===== src/rtl/vending_pkg.sv =====
// Shared types for the coin front-end and the VendingMachine: coin codes,
// debounce-detector states and raw sensor patterns.
package vending_pkg;

  typedef enum logic [1:0] {COIN_NONE, COIN_FIVE, COIN_TEN, COIN_BAD} coin_e;
  typedef enum logic [1:0] {D_IDLE, D_QUAL, D_HOLD, D_RELQ} det_state_e;

  localparam logic [1:0] PAT_FIVE = 2'b01;
  localparam logic [1:0] PAT_TEN  = 2'b10;

  function automatic coin_e classify(input logic [1:0] pat);
    case (pat)
      PAT_FIVE: return COIN_FIVE;
      PAT_TEN:  return COIN_TEN;
      2'b11:    return COIN_BAD;
      default:  return COIN_NONE;
    endcase
  endfunction

endpackage


===== src/rtl/coin_fifo.sv =====
// Small coin queue with a 1-bit payload (0 = five, 1 = ten). A push while full
// is only taken when a pop frees a slot in the same cycle.
module coin_fifo #(
  parameter int DEPTH = 4
) (
  input  logic                     clk,
  input  logic                     rst,
  input  logic                     push,
  input  logic                     pop,
  input  logic                     din,
  output logic                     dout,
  output logic [$clog2(DEPTH):0]   count,
  output logic                     full,
  output logic                     empty
);
  localparam int AW = $clog2(DEPTH);
  localparam logic [AW:0] FULL_CNT = (AW+1)'(DEPTH);

  logic          r_mem [DEPTH];
  logic [AW-1:0] r_wr_ptr;
  logic [AW-1:0] r_rd_ptr;
  logic [AW:0]   r_count;
  logic          w_push_ok;
  logic          w_pop_ok;

  assign full      = (r_count == FULL_CNT);
  assign empty     = (r_count == '0);
  assign count     = r_count;
  assign dout      = r_mem[r_rd_ptr];
  assign w_pop_ok  = pop && !empty;
  assign w_push_ok = push && (!full || w_pop_ok);

  always_ff @(posedge clk) begin
    if (rst) begin
      r_wr_ptr <= '0;
      r_rd_ptr <= '0;
      r_count  <= '0;
    end else begin
      if (w_push_ok) r_wr_ptr <= r_wr_ptr + 1'b1;
      if (w_pop_ok)  r_rd_ptr <= r_rd_ptr + 1'b1;
      case ({w_push_ok, w_pop_ok})
        2'b10:   r_count <= r_count + 1'b1;
        2'b01:   r_count <= r_count - 1'b1;
        default: r_count <= r_count;
      endcase
    end
  end

  // Payload storage carries no reset; validity is tracked by the pointers.
  always_ff @(posedge clk) begin
    if (w_push_ok) r_mem[r_wr_ptr] <= din;
  end

endmodule


===== src/rtl/coin_acceptor.sv =====
// Coin-slot front end: synchronise and debounce both sensors, classify each
// insertion, queue valid coins and release them as spaced one-cycle pulses.
module coin_acceptor
  import vending_pkg::*;
#(
  parameter int DEB_CYCLES = 4,
  parameter int DEPTH      = 4,
  parameter int GAP_CYCLES = 3
) (
  input  logic                    clk,
  input  logic                    rst,
  input  logic                    sense_five_raw,
  input  logic                    sense_ten_raw,
  input  logic                    accept_en,
  output logic                    five_rup,
  output logic                    ten_rup,
  output logic                    coin_reject,
  output logic [$clog2(DEPTH):0]  fifo_count,
  output logic                    fifo_full
);
  localparam int CW = $clog2(DEB_CYCLES + 1);
  localparam int GW = $clog2(GAP_CYCLES + 2);
  localparam logic [CW-1:0] DEB_LAST = CW'(DEB_CYCLES - 1);
  localparam logic [GW-1:0] GAP_LOAD = GW'(GAP_CYCLES);

  logic [1:0]    r_sync_p0, r_sync_p1;
  logic [1:0]    w_s;
  det_state_e    r_state, w_state_nxt;
  logic [1:0]    r_pat, w_pat_nxt;
  logic [CW-1:0] r_cnt, w_cnt_nxt;
  coin_e         w_evt, r_evt;
  logic          w_push, w_pop, w_din, w_dout, w_full, w_empty;
  logic          r_five, r_ten, r_reject;
  logic [GW-1:0] r_gap;

  // Stage p0/p1: two-flop synchroniser, s = {ten, five}
  always_ff @(posedge clk) begin
    if (rst) begin
      r_sync_p0 <= '0;
      r_sync_p1 <= '0;
    end else begin
      r_sync_p0 <= {sense_ten_raw, sense_five_raw};
      r_sync_p1 <= r_sync_p0;
    end
  end
  assign w_s = r_sync_p1;

  // Stage detect: debounce FSM state register
  always_ff @(posedge clk) begin
    if (rst) begin
      r_state <= D_IDLE;
      r_pat   <= '0;
      r_cnt   <= '0;
    end else begin
      r_state <= w_state_nxt;
      r_pat   <= w_pat_nxt;
      r_cnt   <= w_cnt_nxt;
    end
  end

  always_comb begin
    w_state_nxt = r_state;
    w_pat_nxt   = r_pat;
    w_cnt_nxt   = r_cnt;
    case (r_state)
      D_IDLE: if (w_s != 2'b00) begin
        w_state_nxt = D_QUAL;
        w_pat_nxt   = w_s;
        w_cnt_nxt   = CW'(1);
      end
      D_QUAL: if (w_s == r_pat) begin
        w_cnt_nxt = r_cnt + 1'b1;
        if (r_cnt == DEB_LAST) w_state_nxt = D_HOLD;
      end else begin
        w_state_nxt = D_IDLE;
      end
      D_HOLD: if (w_s == 2'b00) begin
        w_state_nxt = D_RELQ;
        w_cnt_nxt   = CW'(1);
      end
      D_RELQ: if (w_s == 2'b00) begin
        w_cnt_nxt = r_cnt + 1'b1;
        if (r_cnt == DEB_LAST) w_state_nxt = D_IDLE;
      end else begin
        w_state_nxt = D_HOLD;
      end
      default: w_state_nxt = D_IDLE;
    endcase
  end

  always_comb begin
    w_evt = COIN_NONE;
    if (r_state == D_QUAL && w_s == r_pat && r_cnt == DEB_LAST) w_evt = classify(r_pat);
  end

  // Stage queue: registered event feeds the FIFO one cycle later
  always_ff @(posedge clk) begin
    if (rst) r_evt <= COIN_NONE;
    else     r_evt <= w_evt;
  end

  assign w_push = (r_evt == COIN_FIVE) || (r_evt == COIN_TEN);
  assign w_din  = (r_evt == COIN_TEN);
  assign w_pop  = !w_empty && accept_en && (r_gap == '0);

  coin_fifo #(.DEPTH(DEPTH)) u_fifo (
    .clk   (clk),
    .rst   (rst),
    .push  (w_push),
    .pop   (w_pop),
    .din   (w_din),
    .dout  (w_dout),
    .count (fifo_count),
    .full  (w_full),
    .empty (w_empty)
  );

  // Stage out: pulse registers and inter-pulse gap counter
  always_ff @(posedge clk) begin
    if (rst) begin
      r_five   <= 1'b0;
      r_ten    <= 1'b0;
      r_reject <= 1'b0;
      r_gap    <= '0;
    end else begin
      r_five   <= w_pop && !w_dout;
      r_ten    <= w_pop && w_dout;
      r_reject <= (r_evt == COIN_BAD) || (w_push && w_full && !w_pop);
      if (w_pop)             r_gap <= GAP_LOAD;
      else if (r_gap != '0)  r_gap <= r_gap - 1'b1;
    end
  end

  // Masked by rst so a pulse never overlaps a reset cycle.
  assign five_rup    = r_five && !rst;
  assign ten_rup     = r_ten && !rst;
  assign coin_reject = r_reject && !rst;
  assign fifo_full   = w_full;

endmodule


===== config.mk =====
export PLATFORM = asap7
export DESIGN_NAME = coin_acceptor
export DESIGN_NICKNAME = d
export VERILOG_FILES = /design/src/rtl/vending_pkg.sv /design/src/rtl/coin_fifo.sv /design/src/rtl/coin_acceptor.sv
export SDC_FILE = /design/constraint.sdc
export NUM_CORES = 1
export LEC_CHECK = 0
export CAP_MARGIN = 20
export CORE_MARGIN = 1.5
export CORE_UTILIZATION = 30
export CORNER = WC
export CTS_CLUSTER_DIAMETER = 15
export DETAILED_ROUTE_END_ITERATION = 16
export DONT_BUFFER_PORTS = 1
export SYNTH_ARGS = -nofsm -noshare
export SYNTH_HDL_FRONTEND = slang
export SYNTH_SLANG_ARGS = --single-unit

===== constraint.sdc =====
# times in ps, capacitances in fF
create_clock -name clk -period 660 [get_ports clk]
set_clock_uncertainty 5 [all_clocks]
set_input_delay 66 -clock clk [delete_from_list [all_inputs] [get_ports clk]]
set_output_delay 66 -clock clk [all_outputs]
set_load 0.5 [all_outputs]

## Yosys cells after proc, flatten, opt, wreduce, memory -nomap -nowiden

Memories as Yosys holds them, arrays and structs flattened. A register that Yosys moved wholly into a read port is not among the register bits.
Cells that the tools add are included.

- Bitwise logic cells: 1
- Add/sub/neg operators: 6
- Eq/ne operators: 20
- Mux-type cells: 20
- Reductions and logical operators: 34

Operator list:

| operator | number |
|---|---|
| 2-bit 2-to-1 mux | 10 |
| 2-bit == test (second input constant) | 7 |
| 1-bit logical AND | 13 |
| 3-bit 2-to-1 mux | 4 |
| 3-bit case mux with 4 select lines | 1 |
| 2-bit by 1-bit == test with 1-bit output (second input constant) | 4 |
| 2-bit != test (second input constant) | 4 |
| 2-bit case mux with 4 select lines | 1 |
| 4-bit AND reduction | 2 |
| 3-bit by 1-bit adder with 3-bit output (second input constant) | 2 |
| 3-bit zero test | 2 |
| 3-bit != test (second input constant) | 2 |
| 2-bit case mux with 3 select lines | 1 |
| 3-bit case mux with 2 select lines | 1 |
| 2-bit nonzero test | 3 |
| 3-bit by 1-bit subtractor with 3-bit output (second input constant) | 2 |
| 1-bit zero test | 5 |
| 2-bit by 1-bit adder with 2-bit output (second input constant) | 2 |
| 2-bit zero test | 2 |
| 2-bit OR reduction | 2 |
| 3-bit by 2-bit == test with 1-bit output (second input constant) | 1 |
| 3-bit == test (second input constant) | 1 |
| 1-bit logical OR | 3 |
| 3-bit nonzero test | 1 |
| other kinds (4) | 5 |

- Logic and storage cells: 96
- Input port bits: 5
- Memories: 1
- Flip-flop bits (word level): 26
- Output and inout bits: 7
- Bits in writable memories: 4

Memory list:

| memory | depth | bits a word | read ports | clocked after Yosys merged registers in | wr ports | RTL line | RTL |
|---|---|---|---|---|---|---|---|
| u_fifo.r_mem | 4 | 1 | 1 | 1 | 1 | coin_fifo.sv:19 | `logic r_mem [DEPTH];` |

## Depth between registers and ports, before layout

- Word-level depth: 9
- Depth in mapped cells: 7
- Depth with buffers taken out: 5

## Hierarchy

From an unflattened synthesis, not the netlist that was laid out.

- Cell total of the unflattened synthesis: 180
- Area total of the unflattened synthesis: 23.036 um2

By module, submodules not included:

| module | area each (um2) | instances | sequential area each (um2) | cells each |
|---|---|---|---|---|
| coin_acceptor | 12.903 | 1 | 5.540 | 98 |
| coin_fifo | 10.133 | 1 | 3.791 | 82 |

## Worst setup path after synthesis

No wires, ideal clock.

- Kind: register to register
- Start point: register r_sync_p1[1]
- End point: register r_cnt[0]
- Cell stages (with the launch flop): 8
- Path buffers: 2
- Arrival time: 339.0 ps
- Slack: 289.1 ps
- Setup time: 26.9 ps
- Required time: 628.1 ps
- Clock period less this slack: 370.9 ps
- Cell sequence: DFFHQNx1 > BUFx6f > XOR2x1 > OR3x1 > NAND2x1 > AO221x1 > OA211x2 > BUFx6f

- Cells in the longest elaborated chain, start to end: 3
- Elaborated cells between the ends (all ways): 8
- Those cells by class: eq/ne: 5; reduce/logical: 3

Ends and longest elaborated chain:

| item | RTL line | RTL |
|---|---|---|
| from (decl) | coin_acceptor.sv:26 | `logic [1:0] r_sync_p0, r_sync_p1;` |
| from (signal assigned) | coin_acceptor.sv:43 | `r_sync_p1 <= r_sync_p0;` |
| 2-bit == test, or another cell as far along | coin_acceptor.sv:71 | `D_QUAL: if (w_s == r_pat) begin` |
| 2-bit != test (no line) | -- |  |
| 4-bit AND reduction (no line) (*) | -- |  |
| to (signal assigned) | coin_acceptor.sv:57 | `r_cnt <= w_cnt_nxt;` |
| to (decl) | coin_acceptor.sv:30 | `logic [CW-1:0] r_cnt, w_cnt_nxt;` |

Every way passes the cells marked *; elsewhere a longest branch is shown, timed or not.
A chain may end at the register's enable or synchronous reset.

## Worst setup path in the final report

- Start point: register r_sync_p1[0]
- End point: register r_state[1]

- Cells in the longest elaborated chain, start to end: 3
- Elaborated cells between the ends (all ways): 11
- Those cells by class: eq/ne: 5; mux: 3; reduce/logical: 3

Ends and longest elaborated chain:

| item | RTL line | RTL |
|---|---|---|
| 2-bit == test, or another cell as far along | coin_acceptor.sv:71 |  |
| 3-bit != test (no line), or another cell as far along | -- |  |
| 4-bit AND reduction (no line) / 2-bit case mux with 4 select lines (equally long branches) | -- |  |
| to (signal assigned) | coin_acceptor.sv:55 | `r_state <= w_state_nxt;` |
| to (decl) | coin_acceptor.sv:28 | `det_state_e r_state, w_state_nxt;` |

Several ways; a longest one is shown, not always the timed one.

==> impl_metrics.env <==
export IMPL_syn_avg_cell_area_um2=0.132
export IMPL_slowest_stage="DFFHQNx1"
export IMPL_ant_nets=0
export IMPL_grt_max_degree=17
export IMPL_drc_errors=0
export IMPL_p_leak_nw=309
export IMPL_worstPathArrival_ps=452
export IMPL_setup_viol=0
export IMPL_finalWirelength_um=371
export IMPL_cts_buffers=5
export IMPL_wl_m3_um=155
export IMPL_worst_pin_slew_ps=162
export IMPL_synth_seq_area_share=0.382
export IMPL_cp_max_fo=10
export IMPL_wl_m2_um=171
export IMPL_ys_ff_latch=32
export IMPL_pre_cts_ws_ps=263
export IMPL_critPathMaxStageDelay_ps=134
export IMPL_crit_chain="XOR2x2, OR4x2, AND5x1, AO21x1, AOI221x1"
export IMPL_cts_resized=0
export IMPL_clock_latency_ps=75
export IMPL_yosys_area_top_type="DFFHQNx1"
export IMPL_grt_pass1_vias=1311
export IMPL_cts_tree="built"
export IMPL_ir_drop_uv=836
export IMPL_drive_above_1_share=0.259
export IMPL_clock_sinks=32
export IMPL_dp_hpwl_um=257
export IMPL_p_per_area_nw_per_um2=4240
export IMPL_period_share=0.615
export IMPL_fin_crit_ps=406
export IMPL_maxSlewHeadroom=0.495
export IMPL_finalHoldViolCount=0
export IMPL_timing_hold_ws_ps=7.80
export IMPL_hold_path_class="in2reg"
export IMPL_cts_root_buffer="BUFx2"
export IMPL_ys_top_cells_by_area="DFFHQNx1 (38%), NAND2x1 (5.0%), AO21x1 (4.7%), NOR2x1 (4.7%), OA21x2 (4.6%)"
export IMPL_fin_nets=189
export IMPL_synth_distinct_cells=33
export IMPL_final_common_cell="DFFHQNx1"
export IMPL_drv_slew=0
export IMPL_critPathKind="reg2reg"
export IMPL_ctsHtreeMaxLevel=2
export IMPL_first_pass_iters=2
export IMPL_wl_m4_um=36
export IMPL_area_growth_pct=5.79
export IMPL_postSynth_asyncResetShare=0
export IMPL_initial_core_util=0.315
export IMPL_grt_overflow=0
export IMPL_grt_pass1_wl_um=609
export IMPL_io_pins=12
export IMPL_fill_cells=370
export IMPL_yosysWarnings=1
export IMPL_fmax_ghz=2.46
export IMPL_drt_first_iter_violations=49
export IMPL_post_drt_wl_per_cell_um=1.49
export IMPL_synthFlopType="DFFHQNx1"
export IMPL_cts_clk_slew_worst_paths_ps=45
export IMPL_start_kind="register"
export IMPL_synth_area_um2=24.4
export IMPL_synth_fp_nets=190
export IMPL_rsz0062_at_grt="false"
export IMPL_dieWidth_um=12.0
export IMPL_antenna_cells=0
export IMPL_status="completed"
export IMPL_drv_cap=0
export IMPL_place_gp_congestion=0.497
export IMPL_vias_per_cell=5.93
export IMPL_fin_ws_ps=254
export IMPL_mostFrequentLayoutCells="DFFHQNx1 (32), INVx1 (21), NAND2x1 (14)"
export IMPL_vias=1477
export IMPL_die_y_um=12.0
export IMPL_grt_use_total=0.0320
export IMPL_synth_top_area_frac=0.382
export IMPL_postSynthCellCount=185
export IMPL_num_rows=32
export IMPL_core_area_um2=77.4
export IMPL_fin_tns_setup_ps=0
export IMPL_port_buffers=0
export IMPL_dieArea_um2=145
export IMPL_critPathCaptureType="register"
export IMPL_clockBufferDepth=2
export IMPL_critPathRequiredTime_ps=706
## critical path: cells and delay by family (launching register included)
family,cells,cell delay [ps]
DFF,1,134
xor gates and xnor gates,1,63
AOI/OAI and AO/OA,2,57
and+or+nand+nor,2,123
## power breakdown
| group | internal, mW | total [mW] | leakage [nW] | switching, mW |
|---|---|---|---|---|
| combinational | 0.0144 | 0.0263 | 217 | 0.0117 |
| clock | 0.0105 | 0.0249 | 8.49 | 0.0145 |
| sequential | 0.0515 | 0.0584 | 83.7 | 0.00680 |
## area by class of cell
| type | instances | area, µm² | share of cell area |
|---|---|---|---|
| repair buffers | 4 | 0.292 | 0.0113 |
| flip-flops and latches | 32 | 9.33 | 0.361 |
| well taps | 64 | 1.87 | 0.0722 |
| clock buffers | 8 | 0.627 | 0.0243 |
| inverters | 21 | 0.919 | 0.0356 |
| multi-input cells | 120 | 12.8 | 0.495 |
## Yosys cell counts (4+ instances only)
cell      instances
BUFx2             4
NOR2x1           13
AOI21x1           4
OR3x1             5
BUFx6f            6
NAND2x1          14
AO21x1           13
XNOR2x2           6
OR4x1             4
DFFHQNx1         32
AND3x1           12
OA21x2           11
AND2x2            8
INVx1            21
## final timing paths
check                           cells past startpoint  slack [ps]          from      endpoint
worst min register to register                      1          67  r_sync_p0[0]  r_sync_p1[0]
worst max register to register                      5         254  r_sync_p1[0]    r_state[1]
worst min-delay path                                2           8           rst      r_cnt[2]
worst max-delay path                                5         254  r_sync_p1[0]    r_state[1]
## layer usage
metal	up-vias	global-route usage	share of wire
M1	616	-	-
M2	792	0.0778	0.46
M3	61	0.0533	0.42
M4	8	0.0165	0.097
M5	0	0.0100	0.019
M6	0	0	0
M7	-	0	0
## stage by stage
step	total power, mW	instances	util	instance area [µm²]
CTS	0.110	249	0.334	25.8
finish	0.110	249	0.334	25.8
global route	0.113	249	0.334	25.8
floorplan	0.0872	185	-	24.4
global placement	0.0858	237	0.322	24.9
detailed placement	0.0859	237	0.322	24.9
## flip-flops by register name, summed over array words and instances, names as in the netlist, 3 cells and up, named ones only
| name | cells |
|---|---|
| r_cnt | 3 |
| u_fifo.count | 3 |
| u_fifo.r_mem | 4 |
| r_gap | 3 |
## timing repair
item | in CTS | in global routing
setup endpoints to repair | 0 | 0
hold endpoints to repair | 13 | 0
setup buffers | 0 | 0
hold buffers | 4 | 0
## cells by family (layout without fill, tap and decap cells)
group | Yosys count | in the layout | synth area share
buf+inv | 33 | 33 | 0.0937
fa+ha+maj | 1 | 1 | 0.00537
flops | 32 | 32 | 0.382
simple gates | 68 | 68 | 0.260
xor+xnor | 10 | 10 | 0.0663
compound gates | 41 | 41 | 0.192
No activity file was read; power rests on OpenSTA's default activity.
